**src/rtl/memory_arbiter.sv**
```systemverilog
`default_nettype none
// +--------------------------------------------------------------------------+
// | memory_arbiter: round-robin fetch/data arbiter onto one memory port.      |
// | Optional: ARB_TIMEOUT_EN (abort after TIMEOUT mem_ready-low cycles). r1.0 |
// +--------------------------------------------------------------------------+
module memory_arbiter #(
  parameter int ADDR_W  = 64,
  parameter int DATA_W  = 64,
  parameter int TIMEOUT = 16
) (
  input  logic              clock,
  input  logic              reset,
  input  logic              if_req,
  input  logic [ADDR_W-1:0] if_addr,
  output logic              if_ack,
  output logic [31:0]       if_rdata,
  input  logic              d_req,
  input  logic              d_we,
  input  logic [ADDR_W-1:0] d_addr,
  input  logic [DATA_W-1:0] d_wdata,
  output logic              d_ack,
  output logic [DATA_W-1:0] d_rdata,
  output logic              mem_valid,
  output logic              mem_we,
  output logic [ADDR_W-1:0] mem_addr,
  output logic [DATA_W-1:0] mem_wdata,
  input  logic [DATA_W-1:0] mem_rdata,
  input  logic              mem_ready,
  output logic              stall,
  output logic              err
);

  typedef enum logic [1:0] {
    IDLE   = 2'd0,
    BUSY_I = 2'd1,
    BUSY_D = 2'd2
  } state_t;

  state_t state;
  logic   last_data;
  logic   if_elig;
  logic   d_elig;
  logic   pick_d;
  logic   expire;

  // A requester whose ack is showing is still holding req for one more cycle.
  assign if_elig = if_req & ~if_ack;
  assign d_elig  = d_req & ~d_ack;
  assign pick_d  = d_elig & (~if_elig | ~last_data);
  assign stall   = (if_req & ~if_ack) | (d_req & ~d_ack);

`ifdef ARB_TIMEOUT_EN
  localparam int CNT_W = $clog2(TIMEOUT + 1);
  logic [CNT_W-1:0] tcnt;

  assign expire = (tcnt == CNT_W'(TIMEOUT - 1));

  always_ff @(posedge clock or negedge reset) begin
    if (!reset) begin
      tcnt <= '0;
      err  <= 1'b0;
    end else begin
      err <= 1'b0;
      if (state == IDLE) begin
        tcnt <= '0;
      end else if (!mem_ready) begin
        tcnt <= tcnt + CNT_W'(1);
        if (expire) err <= 1'b1;
      end
    end
  end
`else
  logic unused_timeout;
  assign unused_timeout = ^TIMEOUT;
  assign expire         = 1'b0;
  assign err            = 1'b0;
`endif

  always_ff @(posedge clock or negedge reset) begin
    if (!reset) begin
      state     <= IDLE;
      last_data <= 1'b0;
      mem_valid <= 1'b0;
      mem_we    <= 1'b0;
      mem_addr  <= '0;
      mem_wdata <= '0;
      if_ack    <= 1'b0;
      d_ack     <= 1'b0;
      if_rdata  <= '0;
      d_rdata   <= '0;
    end else begin
      if_ack <= 1'b0;
      d_ack  <= 1'b0;
      case (state)
        IDLE: begin
          if (if_elig | d_elig) begin
            mem_valid <= 1'b1;
            if (pick_d) begin
              state     <= BUSY_D;
              mem_we    <= d_we;
              mem_addr  <= d_addr;
              mem_wdata <= d_wdata;
            end else begin
              state     <= BUSY_I;
              mem_we    <= 1'b0;
              mem_addr  <= if_addr;
              mem_wdata <= '0;
            end
          end
        end
        BUSY_I, BUSY_D: begin
          // An aborted access (expire without mem_ready) returns zero data.
          if (mem_ready | expire) begin
            state     <= IDLE;
            mem_valid <= 1'b0;
            last_data <= (state == BUSY_D);
            if (state == BUSY_I) begin
              if_ack   <= 1'b1;
              if_rdata <= mem_ready ? mem_rdata[31:0] : 32'd0;
            end else begin
              d_ack   <= 1'b1;
              d_rdata <= mem_ready ? mem_rdata : '0;
            end
          end
        end
        default: begin
          state     <= IDLE;
          mem_valid <= 1'b0;
        end
      endcase
    end
  end

endmodule
`default_nettype wire

```
**config.mk**
```make
export PLATFORM = asap7
export DESIGN_NAME = memory_arbiter
export DESIGN_NICKNAME = d
export VERILOG_FILES = /design/src/rtl/memory_arbiter.sv
export SDC_FILE = /design/constraint.sdc
export NUM_CORES = 1
export LEC_CHECK = 0
export BUFFER_PORTS_ARGS = -buffer_cell BUFx2_ASAP7_75t_R
export CAP_MARGIN = 10
export CORE_ASPECT_RATIO = 1.75
export CORE_MARGIN = 0.75
export CORE_UTILIZATION = 45
export CORNER = BC
export CTS_BUF_LIST = BUFx16f_ASAP7_75t_R
export DETAILED_ROUTE_END_ITERATION = 7
export GPL_ROUTABILITY_DRIVEN = 1
export PLACE_DENSITY_LB_ADDON = 0.08
export SYNTH_ARGS = -nofsm -noshare
export SYNTH_HDL_FRONTEND = slang
export SYNTH_SLANG_ARGS = --single-unit
```
**constraint.sdc**
```tcl
# times in ps, capacitances in fF
create_clock -name clock -period 355 [get_ports clock]
set_clock_uncertainty 15 [all_clocks]
set_input_delay 53.25 -clock clock [delete_from_list [all_inputs] [get_ports clock]]
set_output_delay 53.25 -clock clock [all_outputs]
set_load 2 [all_outputs]
```
-- Yosys cells after proc, flatten, opt, wreduce, memory -nomap -nowiden
Index checks and enable logic that the tools add are counted.
- add/subtract/negate cells: 0
- $mul: 0
- div/mod/pow operators: 0
- magnitude comparators: 0
- equality and inequality tests: 4
- shifts and indexed selects: 0
- muxes and demuxes: 16
- bitwise logic cells: 10
- reduce and logical (&&, ||, !) cells: 7
- operators with widths (kind ; number):
    64-bit two-way mux ; 2
    1-bit two-way mux ; 9
    2-bit two-way mux ; 3
    2-bit AND reduction ; 3
    3-bit AND reduction ; 2
    1-bit inverter ; 5
    2-bit != test (second input constant) ; 2
    2-bit case mux with 2 select lines ; 1
    1-bit AND ; 3
    2-bit by 1-bit equality test with 1-bit output (second input constant) ; 1
    2-bit equality test (second input constant) ; 1
    2-bit zero test ; 1
    1-bit bitwise OR ; 2
    1-bit case mux with 2 select lines ; 1
    2-bit OR reduction ; 1
- bits in registers: 231
- latch bits: 0
- memory bits (writable): 0
- bits in read-only memories: 0
- input bits: 262
- output and inout bits: 230
- word-level logic and storage cells: 47
- memories kept: 0

-- Longest topological paths before layout
Gate-level depths: netlist of run 1.
- depth in word-level cells: 8
- depth in mapped cells: 8
- mapped depth without buffers: 5

-- Least setup slack after synthesis of run 1
No wires, ideal clock.
- kind: input port to flip-flop
- start point: in d_req
- end point: reg mem_wdata[53]
- setup time: 14.7 ps
- data arrival time: 165.9 ps
- required time: 325.3 ps
- path slack: 159.4 ps
- stages on the path: 7
- path buffers: 3
- path through: AO22x2 > BUFx6f > AND3x2 > AND2x4 > BUFx12f > BUFx6f > AO22x2
- longest elaborated chain between the ends: 3
- elaborated cells on any way between the ends: 5
- those cells by class: mux (1); bitwise (3); reduce/logical (1)
- ends and longest elaborated chain (item ; RTL line ; text):
    start, declared ; 17 ; input logic d_req,
    1-bit AND ; - ;
    1-bit bitwise OR ; - ;
    via stall ; 29 ; output logic stall,
    2-bit AND reduction (no source line) ; - ;
    end signal, assigned ; 102 ; mem_wdata <= d_wdata;
    end, declared ; 26 ; output logic [DATA_W-1:0] mem_wdata,
The timed path passes the listed nets, and every way through them passes these cells.
A chain may end at the register's enable or synchronous reset.

-- Final worst setup path of run 1
- start point: reg d_ack
- end point: reg mem_wdata[22]
- longest elaborated chain between the ends: 4
- elaborated cells on any way between the ends: 6
- those cells by class: mux (1); bitwise (4); reduce/logical (1)
- ends and longest elaborated chain (item ; RTL line ; text):
    start, declared ; 21 ; output logic d_ack,
    start signal, assigned ; 88 ; d_ack <= 1'b0;
    start signal, assigned ; 93 ; d_ack <= 1'b0;
    start signal, assigned ; 121 ; d_ack <= 1'b1;
    1-bit inverter (*) ; 48 ; assign d_elig = d_req & ~d_ack;
    1-bit AND (*) ; 48 ;
    1-bit AND or 1-bit bitwise OR (tied branches) ; 49, 96 ;
    64-bit two-way mux or 2-bit AND reduction (tied branches) ; - ;
Mark *: on every way between the ends. The rest lies on a longest branch, timed or not.

==> summary by stage, run 1 <==
Outcome
The run finished, with violations left. The final reports fail on hold timing.

Setup path
The worst reg-to-reg setup slack is 93 ps. In this run the critical register-to-register path is captured at mem_wdata[22]. The type of element capturing the critical path is a flip-flop.

The startpoint of the worst-slack reg-to-reg timing path is d_ack. The critical path arrival is 285 ps. The number of cells on the worst reg-to-reg path is 4. The required time of the critical path is 378 ps. In this run the worst path has a maximum fanout of 65. The category of the most critical setup path is flip-flop to flip-flop.

The startpoint type of the worst setup path is a flip-flop.

Routing
The antenna violation net count after detailed routing is 0. The average wire per cell in the routed design is 2.08 um. The DRC marker count from the first detailed-route iteration is 272.

The final route contains 12200 vias. The detailed-routing iteration count for the pre-antenna-repair pass is 4. The final routed DRC violation total is 0. Dividing the detail-routed via count by the number of cells gives 6.19. The final layout contains routed wiring with a total length of 4.09 mm.

CTS
The clock-pin slew of the registers on the worst-case setup and hold paths is 15 ps. Clock tree synthesis inserted a total of 13 buffers. After clock tree synthesis, the setup repair step added 0 buffers. The buffer cell driving the clock tree root is BUFx16f_ASAP7_75t_R.

The number of clock sinks seen by CTS is 231. The clock passes through at most 3 buffers. TritonCTS built the clock tree.

The insertion delay to the later sink of the worst-skew pair is 53 ps. In this run the number of H-tree levels came out at 1.

Global route
The number of global-route vias before repair is 11400. The total track usage is 12.1%. The first global-routing pass estimated 6.24 mm of wire. Entering global routing, the biggest net connects 71 pins. The total overflow left after global routing is 0.

Job
The tool flagged a number of max-cap violations equal to 0.

Die
The core region is 339 um2. The die covers 401 um2. The effective utilization at floorplan is 45.3%. The I/O pin total is 492. The die is 25.9 um tall. The die extent in x is 15.5 um. The cell row count is 90.

Timing
The hold slack is -0.888 ps. The maximum clock frequency is 3.81 GHz. Setup repair after global routing left no endpoint under its margin. The slew at the pin closest to its max-slew limit is 233 ps. The total count of max-transition violations in the final report was 0. The part of the cycle the worst path needs is 73.9%.

Setup violations remaining at the end of the flow were counted as 0. After routing, the total negative slack on setup checks comes to 0 ps. The number of hold violations in the final report is 1. The time the final worst path needs with I/O delays and setup is 262 ps. In this run the tightest slew margin relative to its limit is 27.2%.

Power
The total power after layout is 0.00483 W. In this run the static leakage power is 95.5 nW. The internal power consumption is 0.00312 W.

The switching power of the nets is 0.00172 W. Across the VDD grid, the largest voltage drop is 6.20 mV. The net switching fraction of the power is 35.5%.

Combinational logic is responsible for 50.0% of the overall power. In this run the power density over the cells is 22800 nW/um2. Per report_power, the sequential group accounts for 35.7% of the total. The fraction of power consumed by the clock network is 14.3%.

Synth
In the post-synthesis netlist, the biggest area contributors are DFFASRHQNx1_ASAP7_75t_R, AND2x2_ASAP7_75t_R, INVx1_ASAP7_75t_R. The area share of the leading cell type in the synthesized netlist is 57.1%. The number of distinct library cells after synthesis is 29. The synthesized area divided by synthesized cell count is 0.153 um2. For this run, the number of Yosys warnings is 1.

The register bit total from synthesis is 231. Of the synthesized area, sequential elements account for 57.1%. Synthesis produced 1001 cells. The synthesized design spends more area on one cell type than any other, namely DFFASRHQNx1_ASAP7_75t_R. The netlist area before placement is 153 um2.

Cells and area
In the final design database the tool counted 2044 nets. The fraction of layout instances using a drive strength above 1 is 51.8%. The final cell count without fillers is 1968.

The final antenna diode count is 0. From synthesis to final layout, the design area changed by 38.4%.

Place
The placed wire-length estimate after detailed placement is 3.03 mm. At the end of routability-driven placement, the weighted congestion stood at 0.578. The number of port buffers is 490. Counting tap cells, the placed design contains a total of 1850 instances.

Worst hold path
The path class of the lowest-slack min-delay path is primary input to async pin.
[registers in the layout, indices dropped and copies added (netlist names)]
signal / count
mem_addr: 64
mem_we: 1
if_rdata: 32
mem_valid: 1
d_rdata: 64
state: 2
mem_wdata: 64
d_ack: 1
if_ack: 1
last_data: 1
[routing by layer]
layer	vias to the layer above	wire length [um]	GRT usage (%)
M5	4	185	3.40
M2	6508	1430	27.0
M4	215	642	6.70
M1	4468	-	-
M6	0	0	0
M3	989	1830	22.8
M7	-	0	0
[cell families after synthesis]
logic type	after synthesis	share of synthesized area, %
AO/OA/AOI/OAI	296	22.2
flip-flops	231	57.1
adder cells (fa/ha/maj)	1	0.0856
buffers and inverters	300	10.6
AND/OR/NAND/NOR	171	9.94
other	2	0.0570
[how the worst max path moves through the flow]
| stage | depth (start not counted) | endpoint | from |
|---|---|---|---|
| 2_1_floorplan | 7 | mem_wdata[53] | d_req |
| 3_3_place_gp | 5 | mem_wdata[29] | d_req |
| 3_5_place_dp | 5 | mem_wdata[43] | d_req |
| 4_1_cts | 3 | mem_wdata[43] | state[1] |
| 5_1_grt | 6 | d_rdata[39] | state[0] |
| 6_report | 4 | mem_wdata[22] | d_ack |
[cell usage in the layout (no fill, tap or decap), types with 2 or more instances in the layout]
cell type / count
OA21x2_ASAP7_75t_R: 3
BUFx2_ASAP7_75t_R: 586
INVx2_ASAP7_75t_R: 4
BUFx6f_ASAP7_75t_R: 8
BUFx3_ASAP7_75t_R: 8
NOR2x1_ASAP7_75t_R: 33
INVx1_ASAP7_75t_R: 234
AO22x1_ASAP7_75t_R: 15
AO22x2_ASAP7_75t_R: 51
AO21x1_ASAP7_75t_R: 111
TIEHIx1_ASAP7_75t_R: 231
AND2x2_ASAP7_75t_R: 129
BUFx16f_ASAP7_75t_R: 13
OA22x2_ASAP7_75t_R: 64
DFFASRHQNx1_ASAP7_75t_R: 231
AND3x2_ASAP7_75t_R: 2
AO21x2_ASAP7_75t_R: 50
INVx3_ASAP7_75t_R: 2
[worst max-delay path, cell delays in order, from the launching register on]
cell                     delay [ps]
DFFASRHQNx1_ASAP7_75t_R          51
AO22x2_ASAP7_75t_R               27
AND3x2_ASAP7_75t_R               49
AND2x4_ASAP7_75t_R               43
AO22x2_ASAP7_75t_R               26
[cell type report]
cell class	instances	area (um2)
Multi-Input combinational cell	468	49.5
Sequential cell	231	87.6
Clock buffer	13	4.17
Inverter	233	10.2
Fill cell	1911	126
Clock inverter	8	0.729
Timing Repair Buffer	603	44.7
Tie cell	232	10.1
Tap cell	180	5.25
[through the flow]
step	hold WS [ps]	setup WS [ps]	area, um2	utilization, %
after CTS	4.46	101	212	62.7
after detailed placement	23.6	89.0	200	59.2
after global routing	4.91	86.7	212	62.7
after global placement	23.2	89.5	200	59.2
after floorplan	21.3	159	163	-
final	-0.888	92.7	212	62.7
[synthesized netlist by cell type (all sizes together)]
| library cell | number |
|---|---|
| NAND2 | 1 |
| TIELO | 1 |
| AND2 | 130 |
| AOI21 | 1 |
| OAI21 | 1 |
| DFFASRHQN | 231 |
| OA22 | 64 |
| NOR2 | 33 |
| OR4 | 1 |
| MAJ | 1 |
| NAND3 | 1 |
| AND3 | 3 |
| AO21 | 161 |
| OR2 | 1 |
| TIEHI | 1 |
| OR3 | 1 |
| BUF | 67 |
| OA21 | 3 |
| INV | 233 |
| AO22 | 66 |
[repair_timing]
action / CTS / global route
gates resized for setup: 0 / 0
hold endpoints to repair: 102 / 0
hold buffers: 97 / 0
[power groups by stage]
stage	combinational [W]	clock [W]	sequential, W
global route	0.00252	0.000723	0.00174
detailed placement	0.00239	0	0.00174
global placement	0.00237	0	0.00174
CTS	0.00242	0.000701	0.00173
finish	0.00242	0.000691	0.00172
floorplan	0.00175	0	0.00171
Power figures use the tool's default switching activity.
==> run 2, diff against run 1 <==
--- a/config.mk
+++ b/config.mk
@@ -5,6 +5,7 @@
 export SDC_FILE = /design/constraint.sdc
 export NUM_CORES = 1
 export LEC_CHECK = 0
+export ABC_AREA = 1
 export BUFFER_PORTS_ARGS = -buffer_cell BUFx2_ASAP7_75t_R
 export CAP_MARGIN = 10
 export CORE_ASPECT_RATIO = 1.75
==> constraint.sdc (replaced) <==
# times in ps, capacitances in fF
create_clock -name clock -period 225 [get_ports clock]
set_clock_uncertainty 15 [all_clocks]
set_input_delay 33.75 -clock clock [delete_from_list [all_inputs] [get_ports clock]]
set_output_delay 33.75 -clock clock [all_outputs]
set_load 2 [all_outputs]
==> run 2 against run 1 <==
- the run ends with hold timing, setup timing unresolved
- hold slack got worse by 0.14 ps
- flip-flop and latch count did not move
- power rose by 100%
- area after synthesis rose by 6.3%
- critical path depth rose by 2
- utilization rose by 12 points
- sequential share of layout area fell by 8.7 points
- sequential power rose by 73%
- worst setup slack got worse by 130 ps
- non-clock buffer count rose by 558
==> summary by stage, run 2 <==
Cells and area
The post-synthesis to final-layout area growth is 64.9%. The area of the multi-input gates is 58.7 um2. The library cells used most frequently in the layout, excluding fill and tap cells, are BUFx2_ASAP7_75t_R, INVx1_ASAP7_75t_R, DFFASRHQNx1_ASAP7_75t_R, TIEHIx1_ASAP7_75t_R, OAI21x1_ASAP7_75t_R.

The net count reported at finish is 2765. In the final layout, the registers with the most flip-flops are d_rdata x64, mem_addr x64, mem_wdata x64. In the final layout, the share of cells above drive strength 1 is 47.6%.

Registers take 87.6 um2. The layout has 1709 filler cells. The share of the core filled with cells in the final layout is 74.5%. After routing the design area is 269 um2. The final antenna diode count is 0.

The most common library cell in the layout ignoring fill and taps is BUFx2_ASAP7_75t_R.

Die
The die extent in x is 15.9 um. The core area is 361 um2. The die is 26.7 um tall.

The I/O pin total is 492. The die covers 424 um2. The effective utilization at floorplan is 45.2%.

The cell row count is 93.

Outcome
The final reports fail on hold timing, setup timing. The flow ran to the end, but the final reports show violations.

CTS
The clock-pin slew of the registers on the worst-case setup and hold paths is 24 ps. The later pin in the worst-skew pair is clocked with a latency of 54 ps. The buffer cell driving the clock tree root is BUFx16f_ASAP7_75t_R. Clock tree synthesis inserted a total of 13 buffers. TritonCTS built the clock tree. Clock tree synthesis found a total of 231 sinks.

CTS built an H-tree with a depth of 1. The maximum number of buffers from clock root to sink is 3.

Synth
After synthesis, the cell types taking the most area are DFFASRHQNx1_ASAP7_75t_R, OAI21x1_ASAP7_75t_R, NOR2x1_ASAP7_75t_R. The cell taking the most area after synthesis is DFFASRHQNx1_ASAP7_75t_R. In the synthesized netlist, the cells that appear most often are INVx1_ASAP7_75t_R, DFFASRHQNx1_ASAP7_75t_R, NOR2x1_ASAP7_75t_R. The register bit total from synthesis is 231.

In the synthesized netlist the dominant register cell turns out to be DFFASRHQNx1_ASAP7_75t_R. The synthesized netlist occupies a cell area of 163 um2. In this run, distinct cell masters in the synthesized netlist total 19. The share of the yosys chip area belonging to registers is 53.7%. The count of mapped cells out of synthesis is 1170. The number of warnings printed during yosys synthesis is 1.

Counting flops with an async set or reset pin after synthesis yields a share of 100%. The dominant cell by count in the synthesized netlist is INVx1_ASAP7_75t_R. A synthesized cell averages 0.139 um2.

The area share of the leading cell type in the synthesized netlist is 53.7%.

Setup path
The type of element capturing the critical path is a flip-flop. Counting cells, the worst reg-to-reg path comes to 6. The worst setup path is launched from a flip-flop.

The required time of the critical path is 259 ps. At the worst endpoint, the arrival time is 296 ps. The worst reg-to-reg setup slack is -37 ps.

Along the worst path, the maximum fanout reaches 64. The worst setup path is of the flip-flop to flip-flop kind.

Routing
The final route contains 16100 vias. Summed over all layers, the routed wires come to 5.19 mm. After detailed routing, the number of remaining DRC violations is 0. Dividing the detail-routed wire length by the instance count gives 1.92 um. The detailed-routing iteration count for the pre-antenna-repair pass is 4.

Dividing the detail-routed via count by the number of cells gives 5.99. The antenna violation net count after detailed routing is 0. After the first detailed-routing iteration, the DRC count stood at 318.

Power
For this design the total switching power over the nets is 0.00388 W. The total power after layout is 0.00978 W. The leakage power is 125 nW. The net switching fraction of the power is 39.6%. In this run, flip-flops and latches consume 30.4% of the power.

The internal power of the cells totals 0.00590 W. The power density normalized to cell area is 36400 nW/um2. The clock network is responsible for 11.5% of the overall power. Of the total power, combinational logic draws 58.2%. VDD sags by at most 16.8 mV.

Global route
Entering global routing, the biggest net connects 65 pins. The first-pass GRT wire length is 7.26 mm. The remaining global-route overflow is 0.

The total track usage is 13.3%. The number of global-route vias before repair is 14400.

Timing
The number of hold violations in the final report was 5. The total of endpoints with negative setup slack in the final report is 33. Measured against its own limit, the worst slew margin works out to 38.6%.

Of the available clock period, the critical path in the final layout requires 116%. At the pin with the least slew margin, the transition time is 196 ps. The hold slack is -1.03 ps. Across all setup checks in the final design, the least slack found is -36.7 ps.

The maximum clock frequency is 3.82 GHz. The total count of max-transition violations in the final report is 0. After layout, the minimum clock period comes to 262 ps. Adding up every negative setup slack in the final design gives -721 ps.

Place
After legalization and detailed placement, the total HPWL measured 3.34 mm. Prior to clock tree synthesis, the placed netlist has a worst setup slack of 24.5 ps. The number of port buffers is 490.

The global placement routability congestion is 0.588. The total placed instance area is 215 um2.

Worst hold path
The count of cells along the worst hold path is 5. In this run the worst hold path is classified as primary input to flip-flop.

Job
Across the run, the number of max-cap violations was 0.
## run 2: per-layer routing
| metal | vias to the layer above | track usage [%] | part of all wire (%) | wire length [um] |
|---|---|---|---|---|
| M7 | - | 0 | 0 | 0 |
| M6 | 0 | 0 | 0 | 0 |
| M4 | 235 | 5.84 | 15 | 773 |
| M1 | 6001 | - | - | - |
| M5 | 0 | 3.41 | 3.8 | 196 |
| M3 | 1401 | 27.6 | 51 | 2660 |
| M2 | 8502 | 28.5 | 30 | 1560 |
## run 2: logic make-up (layout without fill, tap and decap cells)
| family | count (synthesis) | count (layout) | synth area share (%) |
|---|---|---|---|
| AOI/OAI and AO/OA | 360 | 360 | 22.8 |
| adders and majority gates | 1 | 1 | 0.0805 |
| buffers and inverters | 340 | 1450 | 10.6 |
| DFF | 231 | 231 | 53.7 |
| other | 2 | 232 | 0.0537 |
| and+or+nand+nor | 236 | 236 | 12.7 |
## run 2: what timing repair did
action,4_1_cts,5_1_grt
resized for setup,2,29
pin swaps,2,8
hold endpoints to repair,257,162
setup buffers,2,22
cloned,0,10
hold buffers,416,178
endpoints found under the setup margin,1,76
## run 2: power groups by stage
stage / clock [W] / combinational (W) / sequential, W
after floorplan: 0 / 0.00311 / 0.00296
after global placement: 0 / 0.00448 / 0.00299
after detailed placement: 0 / 0.00452 / 0.00300
after CTS: 0.00112 / 0.00523 / 0.00297
after global routing: 0.00117 / 0.00591 / 0.00300
final: 0.00112 / 0.00569 / 0.00297
## run 2: metrics by stage
step | instances | hold WS [ps]
floorplan | 1400 | 1.85
global placement | 2047 | 29.2
detailed placement | 2047 | 29.6
CTS | 2487 | -22.3
global route | 2696 | 0.401
finish | 2696 | -1.03
## run 2: critical path: stages, from the launching register on
cell and delay (ps):
DFFASRHQNx1_ASAP7_75t_R 58, NAND2x2_ASAP7_75t_R 11, BUFx3_ASAP7_75t_R 18, BUFx24_ASAP7_75t_R 23, OAI21x1_ASAP7_75t_R 39, OAI21x1_ASAP7_75t_R 14, BUFx2_ASAP7_75t_R 16
## run 2: layout make-up
class | instances | share of cell area, %
Tap cell | 186 | 2.02
Inverter | 267 | 4.35
Multi-Input combinational cell | 597 | 21.8
Tie cell | 232 | 3.78
Sequential cell | 231 | 32.6
Clock inverter | 9 | 0.255
Clock buffer | 13 | 1.55
Timing Repair Buffer | 1161 | 33.6
## run 2: worst paths after layout
path | start | end
setup / recovery | state[0] | mem_addr[11]
hold / removal | mem_rdata[24] | if_rdata[24]
setup reg to reg | state[0] | mem_addr[11]
hold reg to reg | mem_addr[16] | mem_addr[16]
max in group asynchronous | reset | mem_wdata[59]
min in group asynchronous | reset | mem_wdata[60]
==> run 3, diff against run 2 <==
--- a/config.mk
+++ b/config.mk
@@ -16,6 +16,7 @@
 export DETAILED_ROUTE_END_ITERATION = 7
 export GPL_ROUTABILITY_DRIVEN = 1
 export PLACE_DENSITY_LB_ADDON = 0.08
+export SKIP_LAST_GASP = 1
 export SYNTH_ARGS = -nofsm -noshare
 export SYNTH_HDL_FRONTEND = slang
 export SYNTH_SLANG_ARGS = --single-unit
==> run 3 against run 2 <==
- the run still ends with hold timing, setup timing unresolved
- hold slack is essentially flat
- fmax grew 7.0%
- global-route usage is the same
- utilization is essentially flat
- wire length grew 0.35%
- non-clock buffer count is the same
- register-to-register slack gained 17 ps
- combinational power is essentially flat
- clock power is essentially flat
- critical path type unchanged
- critical endpoint unchanged
- largest power group unchanged
- highest routed layer unchanged
==> summary by stage, run 3 (synthesized netlist as in run 2, its figures left out) <==
Place
The congestion estimate from routability-driven global placement came to 0.588. The placed wire-length estimate after detailed placement is 3.34 mm. During placement, the flow inserted port buffers numbering 490.

The number of cells after detailed placement is 2047.

Cells and area
The most common library cell in the layout ignoring fill and taps is BUFx2_ASAP7_75t_R. In the layout the commonest cells are BUFx2_ASAP7_75t_R, INVx1_ASAP7_75t_R, DFFASRHQNx1_ASAP7_75t_R, TIEHIx1_ASAP7_75t_R, OAI21x1_ASAP7_75t_R. The fraction of layout instances using a drive strength above 1 is 47.6%.

The area growth from synthesis to layout is 64.8%. The final antenna diode count is 0. The final cell count without fillers is 2696. At the end of the flow the core is filled with cells to 74.5%. After the last flow step, the layout net total stands at 2765.

The largest registers in the layout are d_rdata x64, mem_addr x64, mem_wdata x64.

Global route
Entering global routing, the biggest net connects 65 pins. The total track usage is 13.3%. Global routing used 28.5% of the available M2 tracks. The first global-routing pass estimated 7.26 mm of wire. For this run, global-route usage on M3 was measured as 27.6%. The M4 track demand over resource is 5.84%.

The layer flagged by global routing as most heavily used is M2. The number of global-route vias before repair came to 14400. The remaining global-route overflow is 0.

Die
The die extent in x is 15.9 um. The core area is 361 um2. The height of the chip is 26.7 um. The die covers 424 um2. The initial utilization of the core area, before any placement, comes to 45.2%.

492 I/O pins were placed. After floorplanning, the core was divided into 93 placement rows.

Routing
The antenna violation net count after detailed routing is 0. The average wire per cell in the routed design is 1.93 um. Summing over every cut layer, the via total after detailed routing is 16200.

The final routed DRC violation total is 0. The final wirelength is 5.20 mm. For this run, the detailed router's first-pass iteration total came to 4. The detailed router finished its first iteration with 334 violations. After detailed routing, the number of vias per cell comes to 6.01.

Outcome
The run finished, with violations left. The final reports fail on hold timing, setup timing.

Worst hold path
The path class of the lowest-slack min-delay path is primary input to flip-flop.

CTS
The number of clock sinks seen by CTS is 231. The insertion delay to the later sink of the worst-skew pair is 54 ps. The number of H-tree levels is 1.

The buffer cell driving the clock tree root is BUFx16f_ASAP7_75t_R. After clock tree synthesis, the clock-pin slew on the worst setup and hold paths is 24 ps. The maximum number of buffers from clock root to sink is 3.

TritonCTS built the clock tree. The number of buffers inserted during clock tree synthesis is 13.

Power
The fraction of power consumed by the clock network is 11.5%. Registers are responsible for 30.4% of the overall power. The analysis attributes to net switching a power of 0.00387 W. The logic gate share of total power is 58.1%. IR analysis of the VDD net gives a maximum drop of 16.8 mV. The net switching fraction of the power is 39.7%. The internal power consumption is 0.00589 W.

The leakage power is 125 nW. The power density normalized to cell area is 36300 nW/um2.

Timing
Setup slack on the critical path of the routed design comes to -19.7 ps. In the final timing run, aggregate negative setup slack is -287 ps. The tightest slew margin relative to the limit is 49.5%. Dividing the final minimum period by the clock period gives 109%.

Across all hold checks on the routed design, the worst slack comes to -1.01 ps. The maximum clock frequency is 4.09 GHz. The number of hold violations in the final report is 5. The total count of max-transition violations in the final report is 0. The slew at the pin closest to its max-slew limit is 162 ps. The total of endpoints with negative setup slack in the final report is 26.

The time the final worst path needs with I/O delays and setup is 245 ps. Setup repair after global routing could not meet its margin everywhere.

Setup path
Among all stages on the critical path, the largest delay is contributed by DFFASRHQNx1_ASAP7_75t_R. The worst reg-to-reg setup slack is -20 ps. The required time of the critical path is 257 ps. The worst setup path is launched from a flip-flop. The critical path in this run is classified as flip-flop to flip-flop.

For the worst setup path, the data arrival time is 277 ps. The critical path goes through NAND2x2 > BUFx3 > BUFx24 > OAI21x1 > OAI21x1 > BUFx2. STA classifies the critical path endpoint as a flip-flop. The maximum fanout count along the critical path is 64. In this design, the critical path's most frequently occurring cell is OAI21x1_ASAP7_75t_R.

The largest single stage delay on the critical path is 58 ps.

Job
Across the run, the number of max-cap violations was 0.
==> run 3: cell count changes in the layout (fill, tap and decap cells not counted) <==
cell and delta:
NOR2x1_ASAP7_75t_R +1, BUFx8_ASAP7_75t_R +1, BUFx10_ASAP7_75t_R -1, NOR2x2_ASAP7_75t_R -1
==> run 3: layout make-up <==
class	count	area, um2
flip-flops and latches	231	87.6
multi-input cells	597	58.6
fillers	1712	92.0
inverters	267	11.7
tie cells	232	10.1
repair buffers	1161	90.4
clock inverters	9	0.685
well taps	186	5.42
clock buffers	13	4.17
==> run 3: per-layer routing <==
metal / wire length (um) / up-vias
M7: 0 / -
M6: 0 / 0
M5: 189 / 0
M4: 774 / 230
M3: 2680 / 1404
M2: 1570 / 8573
M1: - / 6001
==> run 3: critical path: cells and delay by family, from the launching register on <==
| kind | cells | cell delay [ps] |
|---|---|---|
| simple gates | 1 | 11 |
| buf+inv | 3 | 57 |
| compound gates | 2 | 45 |
| flops | 1 | 58 |
==> run 3: final timing paths <==
check / start / cells past startpoint / end
worst max-delay path: state[0] / 6 / mem_addr[11]
worst min-delay path: mem_rdata[24] / 5 / if_rdata[24]
worst max register to register: state[0] / 6 / mem_addr[11]
worst min register to register: mem_addr[3] / 3 / mem_addr[3]
max in group asynchronous: reset / 5 / mem_wdata[62]
min in group asynchronous: reset / 4 / mem_wdata[60]
==> run 3: timing repair <==
action	in CTS	in global routing
endpoints found under the setup margin	1	76
hold buffers	416	178
pin swaps	2	7
endpoints found under the hold margin	257	162
cloned	0	10
resized for setup	2	27
setup buffers	2	22
==> run 3: through the flow <==
step	total power [W]	area (um2)	setup slack (ps)
finish	0.00976	269	-19.7
global route	0.0101	269	-4.29
CTS	0.00932	250	1.69
detailed placement	0.00751	215	24.5
global placement	0.00747	215	27.4
floorplan	0.00607	173	26.4
==> run 3: power by group through the flow <==
stage / clock (W) / combinational, W / sequential, W
final: 0.00112 / 0.00567 / 0.00297
after global routing: 0.00117 / 0.00590 / 0.00300
after CTS: 0.00112 / 0.00523 / 0.00297
after detailed placement: 0 / 0.00452 / 0.00300
after global placement: 0 / 0.00448 / 0.00299
after floorplan: 0 / 0.00311 / 0.00296
